**src/rtl/instr_fetch_unit.sv**
```systemverilog
// Instruction fetch sequencer: streams instruction-memory words into a small
// prefetch FIFO and presents them as valid/ready commands until HALT or address overflow.
module instr_fetch_unit #(
   parameter int ADDR_W       = 10,
   parameter int READ_LATENCY = 2,
   parameter int FIFO_DEPTH   = 4
) (
   input  logic              clk_clk,
   input  logic              reset_reset,
   input  logic              start,
   input  logic [ADDR_W-1:0] start_addr,
   output logic              busy,
   output logic              done,
   output logic              error,
   output logic [ADDR_W:0]   instr_count,
   output logic [ADDR_W-1:0] instruction_mem_address,
   output logic              instruction_mem_chipselect,
   output logic              instruction_mem_clken,
   output logic              instruction_mem_write,
   output logic [31:0]       instruction_mem_writedata,
   output logic [3:0]        instruction_mem_byteenable,
   input  logic [31:0]       instruction_mem_readdata,
   output logic              cmd_valid,
   input  logic              cmd_ready,
   output logic [3:0]        cmd_opcode,
   output logic [27:0]       cmd_operand
);

   localparam int PTR_W = $clog2(FIFO_DEPTH);
   localparam int CNT_W = PTR_W + 1;
   localparam logic [CNT_W:0] DEPTH_L = (CNT_W+1)'(FIFO_DEPTH);

   typedef enum logic [1:0] {S_IDLE, S_FETCH, S_DRAIN} state_t;

   state_t                  r_state;
   logic [ADDR_W-1:0]       r_pc;
   logic [CNT_W-1:0]        r_inflight;
   logic [READ_LATENCY-1:0] r_rd_vld;
   logic                    r_halt;
   logic                    r_ovf;
   logic                    r_busy;
   logic                    r_done;
   logic                    r_error;
   logic [ADDR_W:0]         r_instr_count;
   logic [31:0]             r_fifo [FIFO_DEPTH];
   logic [PTR_W-1:0]        r_wptr;
   logic [PTR_W-1:0]        r_rptr;
   logic [CNT_W-1:0]        r_occ;

   logic                    w_active;
   logic                    w_ret;
   logic                    w_ret_halt;
   logic                    w_push;
   logic                    w_pop;
   logic [CNT_W:0]          w_used;
   logic                    w_issue;
   logic [CNT_W-1:0]        w_inflight_nxt;
   logic [CNT_W-1:0]        w_occ_nxt;
   logic                    w_halt_nxt;
   logic                    w_ovf_nxt;
   logic                    w_runs_out;
   logic                    w_stop;
   logic                    w_finish;
   logic [31:0]             w_head;

   assign w_active   = (r_state == S_FETCH) || (r_state == S_DRAIN);
   assign w_ret      = r_rd_vld[READ_LATENCY-1];
   // Only the first HALT counts; anything returned after it is dropped.
   assign w_ret_halt = w_ret & ~r_halt & (instruction_mem_readdata[31:28] == 4'h0);
   assign w_push     = w_ret & ~r_halt & (instruction_mem_readdata[31:28] != 4'h0);
   assign w_pop      = (r_occ != '0) & cmd_ready;
   assign w_used     = (CNT_W+1)'(r_inflight) + (CNT_W+1)'(r_occ);
   assign w_issue    = (r_state == S_FETCH) & ~r_halt & ~r_ovf & (w_used < DEPTH_L);

   assign w_inflight_nxt = r_inflight + CNT_W'(w_issue) - CNT_W'(w_ret);
   assign w_occ_nxt      = r_occ + CNT_W'(w_push) - CNT_W'(w_pop);
   assign w_halt_nxt     = r_halt | w_ret_halt;
   assign w_ovf_nxt      = r_ovf | (w_issue & (r_pc == {ADDR_W{1'b1}}));
   assign w_runs_out     = w_ovf_nxt & ~w_halt_nxt & (w_inflight_nxt == '0);
   assign w_stop         = w_halt_nxt | w_runs_out;
   assign w_finish       = w_stop & (w_inflight_nxt == '0) & (w_occ_nxt == '0);

   always_ff @(posedge clk_clk or posedge reset_reset) begin
      if (reset_reset) begin
         r_state       <= S_IDLE;
         r_pc          <= '0;
         r_inflight    <= '0;
         r_rd_vld      <= '0;
         r_halt        <= 1'b0;
         r_ovf         <= 1'b0;
         r_busy        <= 1'b0;
         r_done        <= 1'b0;
         r_error       <= 1'b0;
         r_instr_count <= '0;
         r_wptr        <= '0;
         r_rptr        <= '0;
         r_occ         <= '0;
      end else begin
         r_done      <= 1'b0;
         r_rd_vld[0] <= w_issue;
         for (int i = 1; i < READ_LATENCY; i++) begin
            r_rd_vld[i] <= r_rd_vld[i-1];
         end
         case (r_state)
            S_IDLE: begin
               if (start) begin
                  r_state       <= S_FETCH;
                  r_pc          <= start_addr;
                  r_inflight    <= '0;
                  r_halt        <= 1'b0;
                  r_ovf         <= 1'b0;
                  r_busy        <= 1'b1;
                  r_error       <= 1'b0;
                  r_instr_count <= '0;
                  r_wptr        <= '0;
                  r_rptr        <= '0;
                  r_occ         <= '0;
               end
            end
            default: begin
               if (w_issue) r_pc <= r_pc + ADDR_W'(1);
               if (w_push)  r_wptr <= r_wptr + PTR_W'(1);
               if (w_pop) begin
                  r_rptr        <= r_rptr + PTR_W'(1);
                  r_instr_count <= r_instr_count + (ADDR_W+1)'(1);
               end
               r_inflight <= w_inflight_nxt;
               r_occ      <= w_occ_nxt;
               r_halt     <= w_halt_nxt;
               r_ovf      <= w_ovf_nxt;
               if (w_runs_out) r_error <= 1'b1;
               if (w_finish) begin
                  r_state <= S_IDLE;
                  r_done  <= 1'b1;
                  r_busy  <= 1'b0;
               end else if (w_stop) begin
                  r_state <= S_DRAIN;
               end
            end
         endcase
      end
   end

   // Prefetch storage holds data only; validity lives in the pointers above.
   always_ff @(posedge clk_clk) begin
      if (w_push && w_active) r_fifo[r_wptr] <= instruction_mem_readdata;
   end

   assign w_head = r_fifo[r_rptr];

   assign busy        = r_busy;
   assign done        = r_done;
   assign error       = r_error;
   assign instr_count = r_instr_count;

   assign instruction_mem_address    = r_pc;
   assign instruction_mem_chipselect = w_issue;
   assign instruction_mem_clken      = 1'b1;
   assign instruction_mem_write      = 1'b0;
   assign instruction_mem_writedata  = 32'h0;
   assign instruction_mem_byteenable = 4'hF;

   assign cmd_valid   = (r_occ != '0);
   assign cmd_opcode  = cmd_valid ? w_head[31:28] : 4'h0;
   assign cmd_operand = cmd_valid ? w_head[27:0]  : 28'h0;

endmodule

```
**config.mk**
```make
export PLATFORM = ihp-sg13g2
export DESIGN_NAME = instr_fetch_unit
export DESIGN_NICKNAME = d
export VERILOG_FILES = /design/src/rtl/instr_fetch_unit.sv
export SDC_FILE = /design/constraint.sdc
export NUM_CORES = 1
export LEC_CHECK = 0
export BUFFER_PORTS_ARGS = -buffer_cell sg13g2_buf_4
export CAP_MARGIN = 20
export CELL_PAD_IN_SITES_DETAIL_PLACEMENT = 0
export CELL_PAD_IN_SITES_GLOBAL_PLACEMENT = 2
export CORE_ASPECT_RATIO = 0.8
export CORE_MARGIN = 20
export CORE_UTILIZATION = 40
export DETAILED_ROUTE_END_ITERATION = 16
export PLACE_DENSITY = 0.89
export SLEW_MARGIN = 20
export SYNTH_ARGS = -nofsm -noshare
export SYNTH_HDL_FRONTEND = slang
export SYNTH_SLANG_ARGS = --single-unit
```
**constraint.sdc**
```tcl
create_clock -name clk_clk -period 1.8 [get_ports clk_clk]
set_clock_uncertainty 0.2 [all_clocks]
set_input_delay 0.27 -clock clk_clk [delete_from_list [all_inputs] [get_ports clk_clk]]
set_output_delay 0.27 -clock clk_clk [all_outputs]
set_load 0.01 [all_outputs]
```
; Word-level counts from Yosys, hierarchy flattened
; Memories as Yosys holds them, arrays and structs flattened.
; Cells that the tools add are included.
[classes]
addsub = 9
order_cmp = 1
n_eq_ne = 4
n_reduce_logical = 20
muxes = 32
bitwise_logic = 18
[ops]
columns = operator, n
row1 = 2-to-1 mux 11 bit, 3
row2 = 2-to-1 mux 10 bit, 3
row3 = 2-to-1 mux 28 bit, 1
row4 = 2-to-1 mux 2 bit, 9
row5 = bitwise AND 1 bit, 12
row6 = 2-to-1 mux 1 bit, 12
row7 = AND reduction 2 bit, 6
row8 = "adder 11 x 1 -> 11 bit, second input constant", 1
row9 = "adder 10 x 1 -> 10 bit, second input constant", 1
row10 = "== test 10 bit, second input constant", 1
row11 = nonzero test 2 bit, 5
row12 = 2-to-1 mux 3 bit, 3
row13 = adder 3 x 1 -> 3 bit, 2
row14 = logical NOT 3 bit, 2
row15 = nonzero test 3 bit, 2
row16 = subtractor 3 x 1 -> 3 bit, 2
row17 = "adder 2 x 1 -> 2 bit, second input constant", 2
row18 = adder 3 x 3 -> 4 bit, 1
row19 = logical NOT 4 bit, 1
row20 = "< comparator 4 x 3 -> 1 bit, second input constant", 1
row21 = 2-to-1 mux 4 bit, 1
row22 = nonzero test 4 bit, 1
row23 = inverter 1 bit, 3
row24 = bitwise OR 1 bit, 3
row25 = other kinds (6), 6
[word_totals]
mem_count = 1
out_inout_bits = 96
register_bits = 40
ramBits = 128
inputBits = 46
[memory_table]
columns = name, words, word_bits, read_ports, rd_clocked_by_memory_dff, write_ports, line_no
row1 = r_fifo, 4, 32, 1, 0, 1, 45  ; logic [31:0] r_fifo [FIFO_DEPTH];

; Logic depth before layout (Yosys ltp)
; Gate-level depths: netlist of run 1.
[logic_depth]
word_depth = 13
ltp_mapped = 10

; Worst setup path before layout of run 1
; Ideal clock, no wire load.
[synth_path]
kind = register -> output
start = register r_rptr[0]
end = output port cmd_operand[0]
n_path_buf = 2
path_slack_ns = 0.259
required_time_ns = 1.330
stages_incl_launch_ff = 5
arrival_time_ns = 1.071
cell_sequence = dfrbpq_1 buf_2 buf_1 mux4_1 and2_1
[synth_via]
elab_chain_cells = 2
[synth_rtl]
columns = element, line_no
row1 = from (decl), 47  ; logic [PTR_W-1:0] r_rptr;
row2 = from (signal assigned), 124  ; r_rptr <= r_rptr + PTR_W'(1);
row3 = memory read (4 x 32 bit), --
row4 = 2-to-1 mux 28 bit, 165  ; assign cmd_operand = cmd_valid ? w_head[27:0] : 28'h0;
row5 = to (decl), 26  ; output logic [27:0] cmd_operand
; No other way between the ends.

; Worst setup path after layout of run 1
[layout_path]
start = register r_rptr[0]
end = output port cmd_operand[17]
; The elaborated chain is that of the path after synthesis.

==> impl_metrics.tcl, run 1 <==
set metrics [dict create \
    synth_warnings 1 \
    hold_path.class "primary input to asynchronous set/reset pin" \
    synth_top_cell_area_share_pct 55.6 \
    grt_antenna_before_repair 0 \
    synth_ff_type "dfrbpq_1" \
    ys_top_cells_by_area "dfrbpq_1 (56%), mux2_1 (16%), mux4_1 (8.2%), buf_1 (3.0%), and2_1 (2.4%)" \
    ir_worst_vdd_uv 9260 \
    crit_required_ns 1.33 \
    max_clock_freq_ghz 0.575 \
    die-area_sq_um 54100 \
    numCtsBuffers 49 \
    drv_fanout 1 \
    diodes 0 \
    fin_total_pwr_mw 15.8 \
    worstSetupPathType "flop to output pin" \
    hold_viol 0 \
    synth.distinct_cells 35 \
    critPathArrivalTime_ns 1.27 \
    start_util_pct 41.5 \
    drtIter0Drc 144 \
    fin_nets 1061 \
    grt_pass1_vias 6194 \
    postSynthAreaPerCell_sq_um 22.4 \
    setup_viol 0 \
    cts_tree "done" \
    synthCells 660 \
    worstMarginPinSlew_ns 0.380 \
    syn_area_sq_um 14800 \
    fin_crit_sh_pct 96.7 \
    port_buffers 103 \
    cts_sinks 168 \
    htree_num_levels 5 \
    end_kind "output pin" \
    fin_crit_ns 1.74 \
    vias 5483 \
    ys_seq_area_share_pct 55.6 \
    grt_max_degree 17 \
    synth_seq_cells 168 \
    first_pass_iters 4 \
    io_pins 142 \
    drc 0 \
    area_growth_pct 33.8 \
    vias_per_cell 5.37 \
    routed_wl_mm 27.4 \
    die_height_um 212 \
    dieWidth_um 255 \
    clk_path_buf_depth 3 \
    clk_latency_ns 0.37 \
    cpMaxStageDelayCell "dfrbpq_2" \
    cts_root_buf "buf_8" \
    dp_hpwl_mm 20.7 \
    grt_pass1_wl_mm 42.0 \
    tapCellCount 0 \
    maxSlewHeadroom_pct 84.8 \
    finalSetupTns_ns 0 \
    path_max_fanout 8 \
    layout-drive-gt1-share_pct 20.0 \
    synth_area_leader_cell "dfrbpq_1" \
    status "complete, but fails checks" \
    place_congestion 0.504 \
    power.leakage_nw 1150 \
    core_area_sq_um 35700 \
    std_cell_rows 44 \
    cts.clk_slew.worst_paths_ns 0.03 \
    grtUsageTotal_pct 6.70 \
    violations "max-fanout violations" \
    drv_slew 0 \
    ant_nets 0 \
    rsz0062_at_grt "yes" \
    wl_per_cell_um 26.8 \
    maxCapViolations 0 \
    crit_path_start_kind "flop" \
    power_density_nw_per_um2 798 \
    grt_overflow 0 \
    crit_path_cell_trace "buf_1, mux4_1, and2_1, buf_4" \
    crit_path_max_incr_delay_ns 0.27 \
]
-- logic make-up after synthesis --
kind of cell / count (synthesis) / share of synthesized area, %
and+or+nand+nor: 144 / 8.84
other: 2 / 0.0980
xor gates and xnor gates: 10 / 0.980
muxes: 163 / 24.3
DFF: 168 / 55.6
buffers and inverters: 104 / 5.71
AOI/OAI and AO/OA: 69 / 4.52
-- Yosys cell counts (7+ instances only) --
master    instances
nand2_1          22
mux4_1           32
o21ai_1          34
inv_1            18
buf_1            61
buf_2            19
nor2_1           22
a22oi_1           8
nor3_1            8
nand4_1           8
and2_1           39
xor2_1            7
a21oi_1          20
mux2_1          131
dfrbpq_1        168
nand3_1          16
-- report_power, final --
group | total (mW) | internal (mW) | switching [mW]
Sequential | 7.99 | 7.32 | 0.666
Clock | 3.86 | 2.65 | 1.21
Combinational | 3.96 | 2.41 | 1.55
-- flip-flops by register name, indices dropped and copies added, names as in the netlist --
register / count
r_state: 2
r_fifo: 128
r_wptr: 2
r_ovf: 1
r_inflight: 3
instr_count: 11
r_rd_vld: 2
done: 1
instruction_mem_address: 10
r_occ: 3
r_rptr: 2
busy: 1
r_halt: 1
error: 1
-- critical path: cells and delay by family, from the launching register on --
family | cells | cell delay, ns
simple gates | 1 | 0.09
buf+inv | 2 | 0.28
flops | 1 | 0.27
mux | 1 | 0.27
-- stage by stage --
step / instances / cell area [sq um] / setup slack, ns / util [%] / hold slack, ns
after floorplan: 824 / 16000 / 0.259 / - / -0.0164
after global placement: 911 / 17400 / 0.107 / 48.6 / -0.0144
after detailed placement: 911 / 17400 / 0.0649 / 48.6 / -0.0141
after CTS: 1016 / 19700 / 0.000897 / 55.3 / 0.0290
after global routing: 1021 / 19800 / -0.0351 / 55.5 / 0.0314
final: 1021 / 19800 / 0.0598 / 55.5 / 0.0295
-- routing by layer --
layer	up-vias	routed length [um]	track usage, %
Metal1	3023	-	-
Metal2	2423	14600	15.8
Metal5	-	0	0
Metal3	37	12600	11.5
Metal4	0	223	0
-- timing repair --
| action | 4_1_cts | 5_1_grt |
|---|---|---|
| setup endpoints to repair | 33 | 50 |
| hold buffers | 46 | 0 |
| pin swaps | 1 | 4 |
| setup buffers | 2 | 5 |
| gates resized for setup | 16 | 18 |
| hold endpoints to repair | 141 | 0 |
| gates cloned | 0 | 0 |
-- worst paths after layout --
check	start	cells past startpoint	to	slack, ns
hold / removal	reset_reset	2	busy$_DFFE_PP0P_	0.03
max in group asynchronous	reset_reset	4	instr_count[1]$_DFFE_PP0P_	1.00
min in group clk_clk	busy$_DFFE_PP0P_	2	busy$_DFFE_PP0P_	0.10
hold reg to reg	busy$_DFFE_PP0P_	2	busy$_DFFE_PP0P_	0.10
setup reg to reg	r_halt$_DFFE_PP0P_	8	instruction_mem_address[6]$_DFFE_PP0P_	0.09
setup / recovery	r_rptr[0]$_DFFE_PP0P_	4	cmd_operand[17]	0.06
-- layout by cell type, fill, tap and decap left out, drive strengths merged, types with 5 or more instances in the layout --
| master | Yosys | final |
|---|---|---|
| tielo | 1 | 33 |
| and2 | 40 | 40 |
| buf | 86 | 229 |
| a21oi | 21 | 21 |
| mux2 | 131 | 131 |
| nand4 | 8 | 8 |
| tiehi | 1 | 133 |
| nor4 | 5 | 5 |
| nor3 | 12 | 12 |
| dlygate4sd3 | 0 | 46 |
| nand2 | 22 | 22 |
| o21ai | 34 | 34 |
| dfrbpq | 168 | 168 |
| inv | 18 | 26 |
| a22oi | 8 | 8 |
| nand3 | 16 | 16 |
| mux4 | 32 | 32 |
| nor2 | 23 | 23 |
| a21o | 5 | 5 |
| xor2 | 7 | 7 |
-- cell type report --
type | instances | area [sq um]
clock buffers | 49 | 1500
inverters | 18 | 98.0
fillers | 1836 | 15900
multi-input cells | 386 | 5740
clock inverters | 8 | 43.5
flip-flops and latches | 168 | 8240
tie cells | 166 | 1200
repair buffers | 226 | 2990
Power figures use the tool's default switching activity.
==> run 2, diff against run 1 <==
==> constraint.sdc (replaced) <==
create_clock -name clk_clk -period 1.8 [get_ports clk_clk]
set_clock_uncertainty 0.2 [all_clocks]
set_input_delay 0.18 -clock clk_clk [delete_from_list [all_inputs] [get_ports clk_clk]]
set_output_delay 0.18 -clock clk_clk [all_outputs]
set_load 0.01 [all_outputs]
==> run 2 against run 1 <==
The run still ends with max-fanout violations unresolved. Count of clock-buffer cells in the layout is the same. Clock power is essentially flat. Routed wire length shrank 0.72%. Worst hold slack gained 0.068 ns. Critical path depth is the same. First-iteration DRC count shrank 18%. Largest cell class unchanged. Critical endpoint is now instruction_mem_chipselect.
==> impl_metrics.tcl, run 2 (synthesis results as in run 1) <==
set metrics [dict create \
    hold_viol 0 \
    r2r_end "busy$_DFFE_PP0P_" \
    vias_per_cell 5.39 \
    tapCellCount 0 \
    place_congestion 0.504 \
    stdcell_count 1021 \
    cts_sinks 168 \
    area_growth_pct 33.5 \
    place_ws_ns 0.0505 \
    vias 5503 \
    dieWidth_um 255 \
    rsz0062_at_grt "no" \
    largest_reg_flops 128 \
    ant_nets 0 \
    crit_path_start_kind "flop" \
    worstMarginPinSlew_ns 0.265 \
    wl_metal3_mm 12.9 \
    finalSetupTns_ns 0 \
    core_area_sq_um 35700 \
    numCtsBuffers 49 \
    wl_metal2_mm 14.2 \
    drv_fanout 1 \
    worstSetupPathType "flop to output pin" \
    ir_worst_vdd_uv 9750 \
    path_max_fanout 7 \
    worst_slack_ns 0.107 \
    dr_wl_metal4_um 112 \
    clk_latency_ns 0.37 \
    r2r_setup_slack_ns 0.16 \
    maxSlewHeadroom_pct 89.4 \
    hold_path.class "flop to flop" \
    hold_path_startpoint "busy$_DFFE_PP0P_" \
    status "complete, but fails checks" \
    power_density_nw_per_um2 797 \
    finish.instance_area_sq_um 19800 \
    fin_nets 1061 \
    max_clock_freq_ghz 0.591 \
    grt_antenna_before_repair 0 \
    critPathArrivalTime_ns 1.31 \
    hold_end "busy$_DFFE_PP0P_" \
    first_pass_iters 4 \
    power.leakage_nw 1160 \
    wl_per_cell_um 26.7 \
    violations "max-fanout violations" \
    layout-drive-gt1-share_pct 18.6 \
    drv_slew 0 \
    final_common_cell "dfrbpq_1" \
    end_kind "output pin" \
    cts_root_buf "buf_8" \
    grt_pass1_vias 6176 \
    std_cell_rows 44 \
    routed_wl_mm 27.2 \
    port_buffers 103 \
    cts_tree "done" \
    start_util_pct 41.5 \
    htree_num_levels 5 \
    cts.clk_slew.worst_paths_ns 0.03 \
    grt_pass1_wl_mm 42.2 \
    die_height_um 212 \
    setup_viol 0 \
    drc 0 \
    dp_hpwl_mm 20.4 \
    fin_crit_ns 1.69 \
    io_pins 142 \
    maxCapViolations 0 \
    grt_overflow 0 \
    grt_max_degree 17 \
    min_delay_path_depth 2 \
    die-area_sq_um 54100 \
    top_register "r_fifo" \
    diodes 0 \
    crit_required_ns 1.42 \
    dp.cells 909 \
    ff2ff_path_depth 6 \
    grtUsageTotal_pct 6.68 \
    place_area_sq_um 17400 \
    clk_path_buf_depth 3 \
    drtIter0Drc 118 \
    final_cell_mix "dfrbpq_1 (167), tiehi (133), mux2_1 (131), buf_4 (106), buf_1 (49)" \
    worstReg2RegStart "instruction_mem_address[1]$_DFFE_PP0P_" \
    fin_crit_sh_pct 94.1 \
]
==> run 2: changes by cell type in the layout (fill, tap and decap cells not counted) <==
cell,delta
buf_1,+9
dfrbpq_1,+3
and2_2,-2
dfrbpq_2,-3
buf_4,-5
buf_8,+1
and2_1,+2
buf_2,-5
==> run 2: worst max-delay path by stage <==
stage,to,depth (start not counted),startpoint
after global routing,busy$_DFFE_PP0P_,6,instruction_mem_address[1]$_DFFE_PP0P_
after floorplan,busy$_DFFE_PP0P_,8,instruction_mem_address[0]$_DFFE_PP0P_
after global placement,r_fifo[3][14]$_DFFE_PP_,7,instruction_mem_readdata[30]
after detailed placement,r_fifo[3][1]$_DFFE_PP_,7,instruction_mem_readdata[29]
after CTS,cmd_operand[27],5,r_occ[0]$_DFFE_PP0P_
final,instruction_mem_chipselect,4,r_ovf$_DFFE_PP0P_
==> run 2: report_power, final <==
group	switching, mW	total [mW]	internal (mW)
sequential	0.643	7.96	7.32
clock	1.22	3.86	2.65
combinational	1.55	3.94	2.39
==> run 2: repair_timing <==
item | 4_1_cts | 5_1_grt
resized for setup | 2 | 3
pin swaps | 0 | 3
setup buffers | 0 | 9
setup endpoints to repair | 20 | 84
hold buffers | 46 | 0
hold endpoints to repair | 159 | 0
==> run 2: stage by stage <==
stage / total power [mW] / utilization [%] / hold WS (ns)
6_report: 15.8 / 55.4 / 0.0971
5_1_grt: 16.5 / 55.4 / 0.124
4_1_cts: 15.9 / 55.1 / 0.0968
3_5_place_dp: 11.9 / 48.6 / -0.0152
3_3_place_gp: 11.8 / 48.6 / -0.0146
2_1_floorplan: 10.6 / - / -0.0164
==> run 2: area by class of cell <==
class                           instances  area (sq um)
Sequential cell                       168          8230
Fill cell                            1836         15900
Multi-Input combinational cell        386          5730
Clock buffer                           49          1500
Tie cell                              166          1200
Clock inverter                          8          43.5
Timing Repair Buffer                  226          2960
Inverter                               18          98.0
==> run 2: metal layers <==
layer / global-route usage (%) / share of wire, % / vias to the layer above
Metal1: - / - / 3028
Metal2: 15.2 / 52 / 2444
Metal3: 11.8 / 47 / 31
Metal4: 0 / 0.41 / 0
Metal5: 0 / 0 / -
==> run 2: worst max-delay path, cell delays in order (launching register included) <==
cell      delay [ns]
dfrbpq_1        0.20
nor4_1          0.24
and2_1          0.17
and2_1          0.19
buf_4           0.15
==> run 3, diff against run 2 <==
--- a/config.mk
+++ b/config.mk
@@ -10,10 +10,9 @@
 export CELL_PAD_IN_SITES_DETAIL_PLACEMENT = 0
 export CELL_PAD_IN_SITES_GLOBAL_PLACEMENT = 2
 export CORE_ASPECT_RATIO = 0.8
-export CORE_MARGIN = 20
-export CORE_UTILIZATION = 40
+export CORE_UTILIZATION = 30
 export DETAILED_ROUTE_END_ITERATION = 16
-export PLACE_DENSITY = 0.89
+export PLACE_DENSITY = 0.73
 export SLEW_MARGIN = 20
 export SYNTH_ARGS = -nofsm -noshare
 export SYNTH_HDL_FRONTEND = slang
==> constraint.sdc (replaced) <==
create_clock -name clk_clk -period 1.5 [get_ports clk_clk]
set_clock_uncertainty 0.2 [all_clocks]
set_input_delay 0.15 -clock clk_clk [delete_from_list [all_inputs] [get_ports clk_clk]]
set_output_delay 0.15 -clock clk_clk [all_outputs]
set_load 0.01 [all_outputs]
==> run 3 against run 2 <==
Clock power rose by 21%. Non-clock buffer count rose by 45. Core utilization fell by 12 points. The flow finishes with violations (negative hold slack, max-fanout violations, negative setup slack). Combinational power rose by 46%. Flip-flop and latch count did not move. Highest routed layer unchanged. Largest power group unchanged. Die area rose by 22%. Cell count rose by 4.4%. Worst hold slack got worse by 0.10 ns. Sequential power rose by 19%. Critical path depth rose by 2. Global-route usage fell by 0.94 points. Final area rose by 6.1%.
==> impl_metrics.tcl, run 3 (synthesis results as in run 1) <==
set metrics [dict create \
    crit_top_cell "buf_8" \
    maxSlewHeadroom_pct 88.5 \
    status "complete, but fails checks" \
    dr_wl_metal4_um 149 \
    dp_hpwl_mm 21.0 \
    worstMarginPinSlew_ns 0.289 \
    tapCellCount 0 \
    grt_pass1_wl_mm 44.0 \
    critPathBufInv 3 \
    ant_nets 0 \
    dp.cells 944 \
    first_pass_iters 4 \
    setup_viol 33 \
    start_util_pct 30.4 \
    fin_nets 1106 \
    cts.clk_slew.worst_paths_ns 0.03 \
    place_congestion 0.495 \
    fin_crit_sh_pct 104 \
    hold_path.class "flop to flop" \
    wl_per_cell_um 26.8 \
    port_buffers 103 \
    final_cell_mix "dfrbpq_1 (161), tiehi (133), mux2_1 (131), buf_4 (107)" \
    std_cell_rows 52 \
    drv_slew 0 \
    largest_reg_flops 128 \
    seqCellArea_sq_um 8240 \
    top_register "r_fifo" \
    grtUsageTotal_pct 5.74 \
    grt_antenna_before_repair 0 \
    max_clock_freq_ghz 0.643 \
    power.leakage_nw 1920 \
    final_common_cell "dfrbpq_1" \
    cts_tree "done" \
    wl_metal2_mm 14.1 \
    worst_slack_ns -0.0548 \
    grt_pass1_vias 6453 \
    crit_path_cell_trace "buf_1, nor4_2, and2_1, and2_2, buf_8, buf_8" \
    numCtsBuffers 49 \
    drv_fanout 1 \
    crit_path_start_kind "flop" \
    worstSetupPathType "flop to output pin" \
    drc 0 \
    path_max_fanout 2 \
    fin_total_pwr_mw 19.9 \
    die_height_um 234 \
    vias_per_cell 5.29 \
    die-area_sq_um 66200 \
    grt_overflow 0 \
    rsz0062_at_grt "yes" \
    crit_family "simple AND/OR/NAND/NOR gates" \
    power_density_nw_per_um2 948 \
    multi_input_area_sq_um 5790 \
    cpMaxStageDelayCell "dfrbpq_2" \
    stdcell_count 1066 \
    critPathArrivalTime_ns 1.20 \
    routed_wl_mm 28.5 \
    violations "negative hold slack, max-fanout violations, negative setup slack" \
    vias 5639 \
    clk_latency_ns 0.37 \
    ir_worst_vdd_uv 11900 \
    grt_max_degree 17 \
    end_kind "output pin" \
    nFillCells 2814 \
    clk_path_buf_depth 3 \
    htree_num_levels 5 \
    diodes 0 \
    core_area_sq_um 48800 \
    area_growth_pct 41.6 \
    drtIter0Drc 129 \
    dieWidth_um 283 \
    io_pins 142 \
    wl_metal3_mm 14.3 \
    cts_root_buf "buf_8" \
    layout-drive-gt1-share_pct 22.2 \
    hold_viol 1 \
    fin_crit_ns 1.55 \
    crit_required_ns 1.15 \
    maxCapViolations 0 \
    cts_sinks 168 \
    whs_ns -0.00371 \
    crit_path_max_incr_delay_ns 0.19 \
]
## run 3: cell types whose count changed in the layout (fill, tap and decap cells not counted), moves of 2 or more
cell,previous run,this run
dfrbpq_1,167,161
buf_16,16,26
a21oi_1,20,15
a21oi_2,1,6
buf_1,49,66
buf_8,39,66
and2_2,1,3
and2_1,39,37
buf_2,19,10
dfrbpq_2,1,7
## run 3: metal layers
metal   track usage [%]  part of all wire [%]  up-vias
Metal2             12.4                    50     2498
Metal4                0                  0.52        0
Metal1                -                     -     3116
Metal5                0                     0        -
Metal3             10.7                    50       25
## run 3: worst paths after layout
path,start,cells after the start,slack [ns],end
max in group asynchronous,reset_reset,4,0.48,r_inflight[1]$_DFFE_PP0P_
min in group asynchronous,reset_reset,3,0.31,instruction_mem_address[8]$_DFFE_PP0P_
max reg2reg,r_occ[2]$_DFFE_PP0P_,8,-0.02,busy$_DFFE_PP0P_
min reg2reg,r_rd_vld[0]$_DFF_PP0_,0,-0.004,r_rd_vld[1]$_DFF_PP0_
max,r_occ[2]$_DFFE_PP0P_,6,-0.05,instruction_mem_chipselect
min,r_rd_vld[0]$_DFF_PP0_,0,-0.004,r_rd_vld[1]$_DFF_PP0_
## run 3: power by group
part           switching [mW]  internal, mW
Clock                    1.48          3.18
Combinational            2.16          3.60
Sequential              0.677          8.79
## run 3: timing repair
item	4_1_cts	5_1_grt
pin swaps	10	21
endpoints found under the setup margin	35	76
gates resized for setup	47	28
hold buffers	45	0
setup buffers	8	12
hold endpoints to repair	161	0
## run 3: area by class of cell
class                   count  share of cell area, %
inverters                  18                  0.467
flip-flops and latches    168                   39.3
repair buffers            271                   19.5
clock inverters             8                  0.208
clock buffers              49                   7.17
multi-input cells         386                   27.6
tie cells                 166                   5.74
## run 3: worst reg2reg max path, stage delays in order, from the launching register on
cell and delay (ns):
dfrbpq_2 0.19, buf_1 0.08, nor4_2 0.15, and2_1 0.13
buf_2 0.08, nand4_1 0.15, a221oi_1 0.22, and2_2 0.16
a21oi_2 0.03
## run 3: through the flow
stage                     setup slack (ns)  instance area, sq um  hold slack [ns]  util [%]  setup TNS, ns
after floorplan                    0.00575                 16000          -0.0164         -              0
after CTS                          -0.0950                 20700         0.000275      42.4          -2.34
after detailed placement            -0.128                 18000         -0.00908      36.8          -9.53
final                              -0.0548                 21000         -0.00371      43.0         -0.933
after global routing                -0.147                 21000           0.0114      43.0          -5.09
after global placement              -0.170                 18000          -0.0134      36.8         -11.89
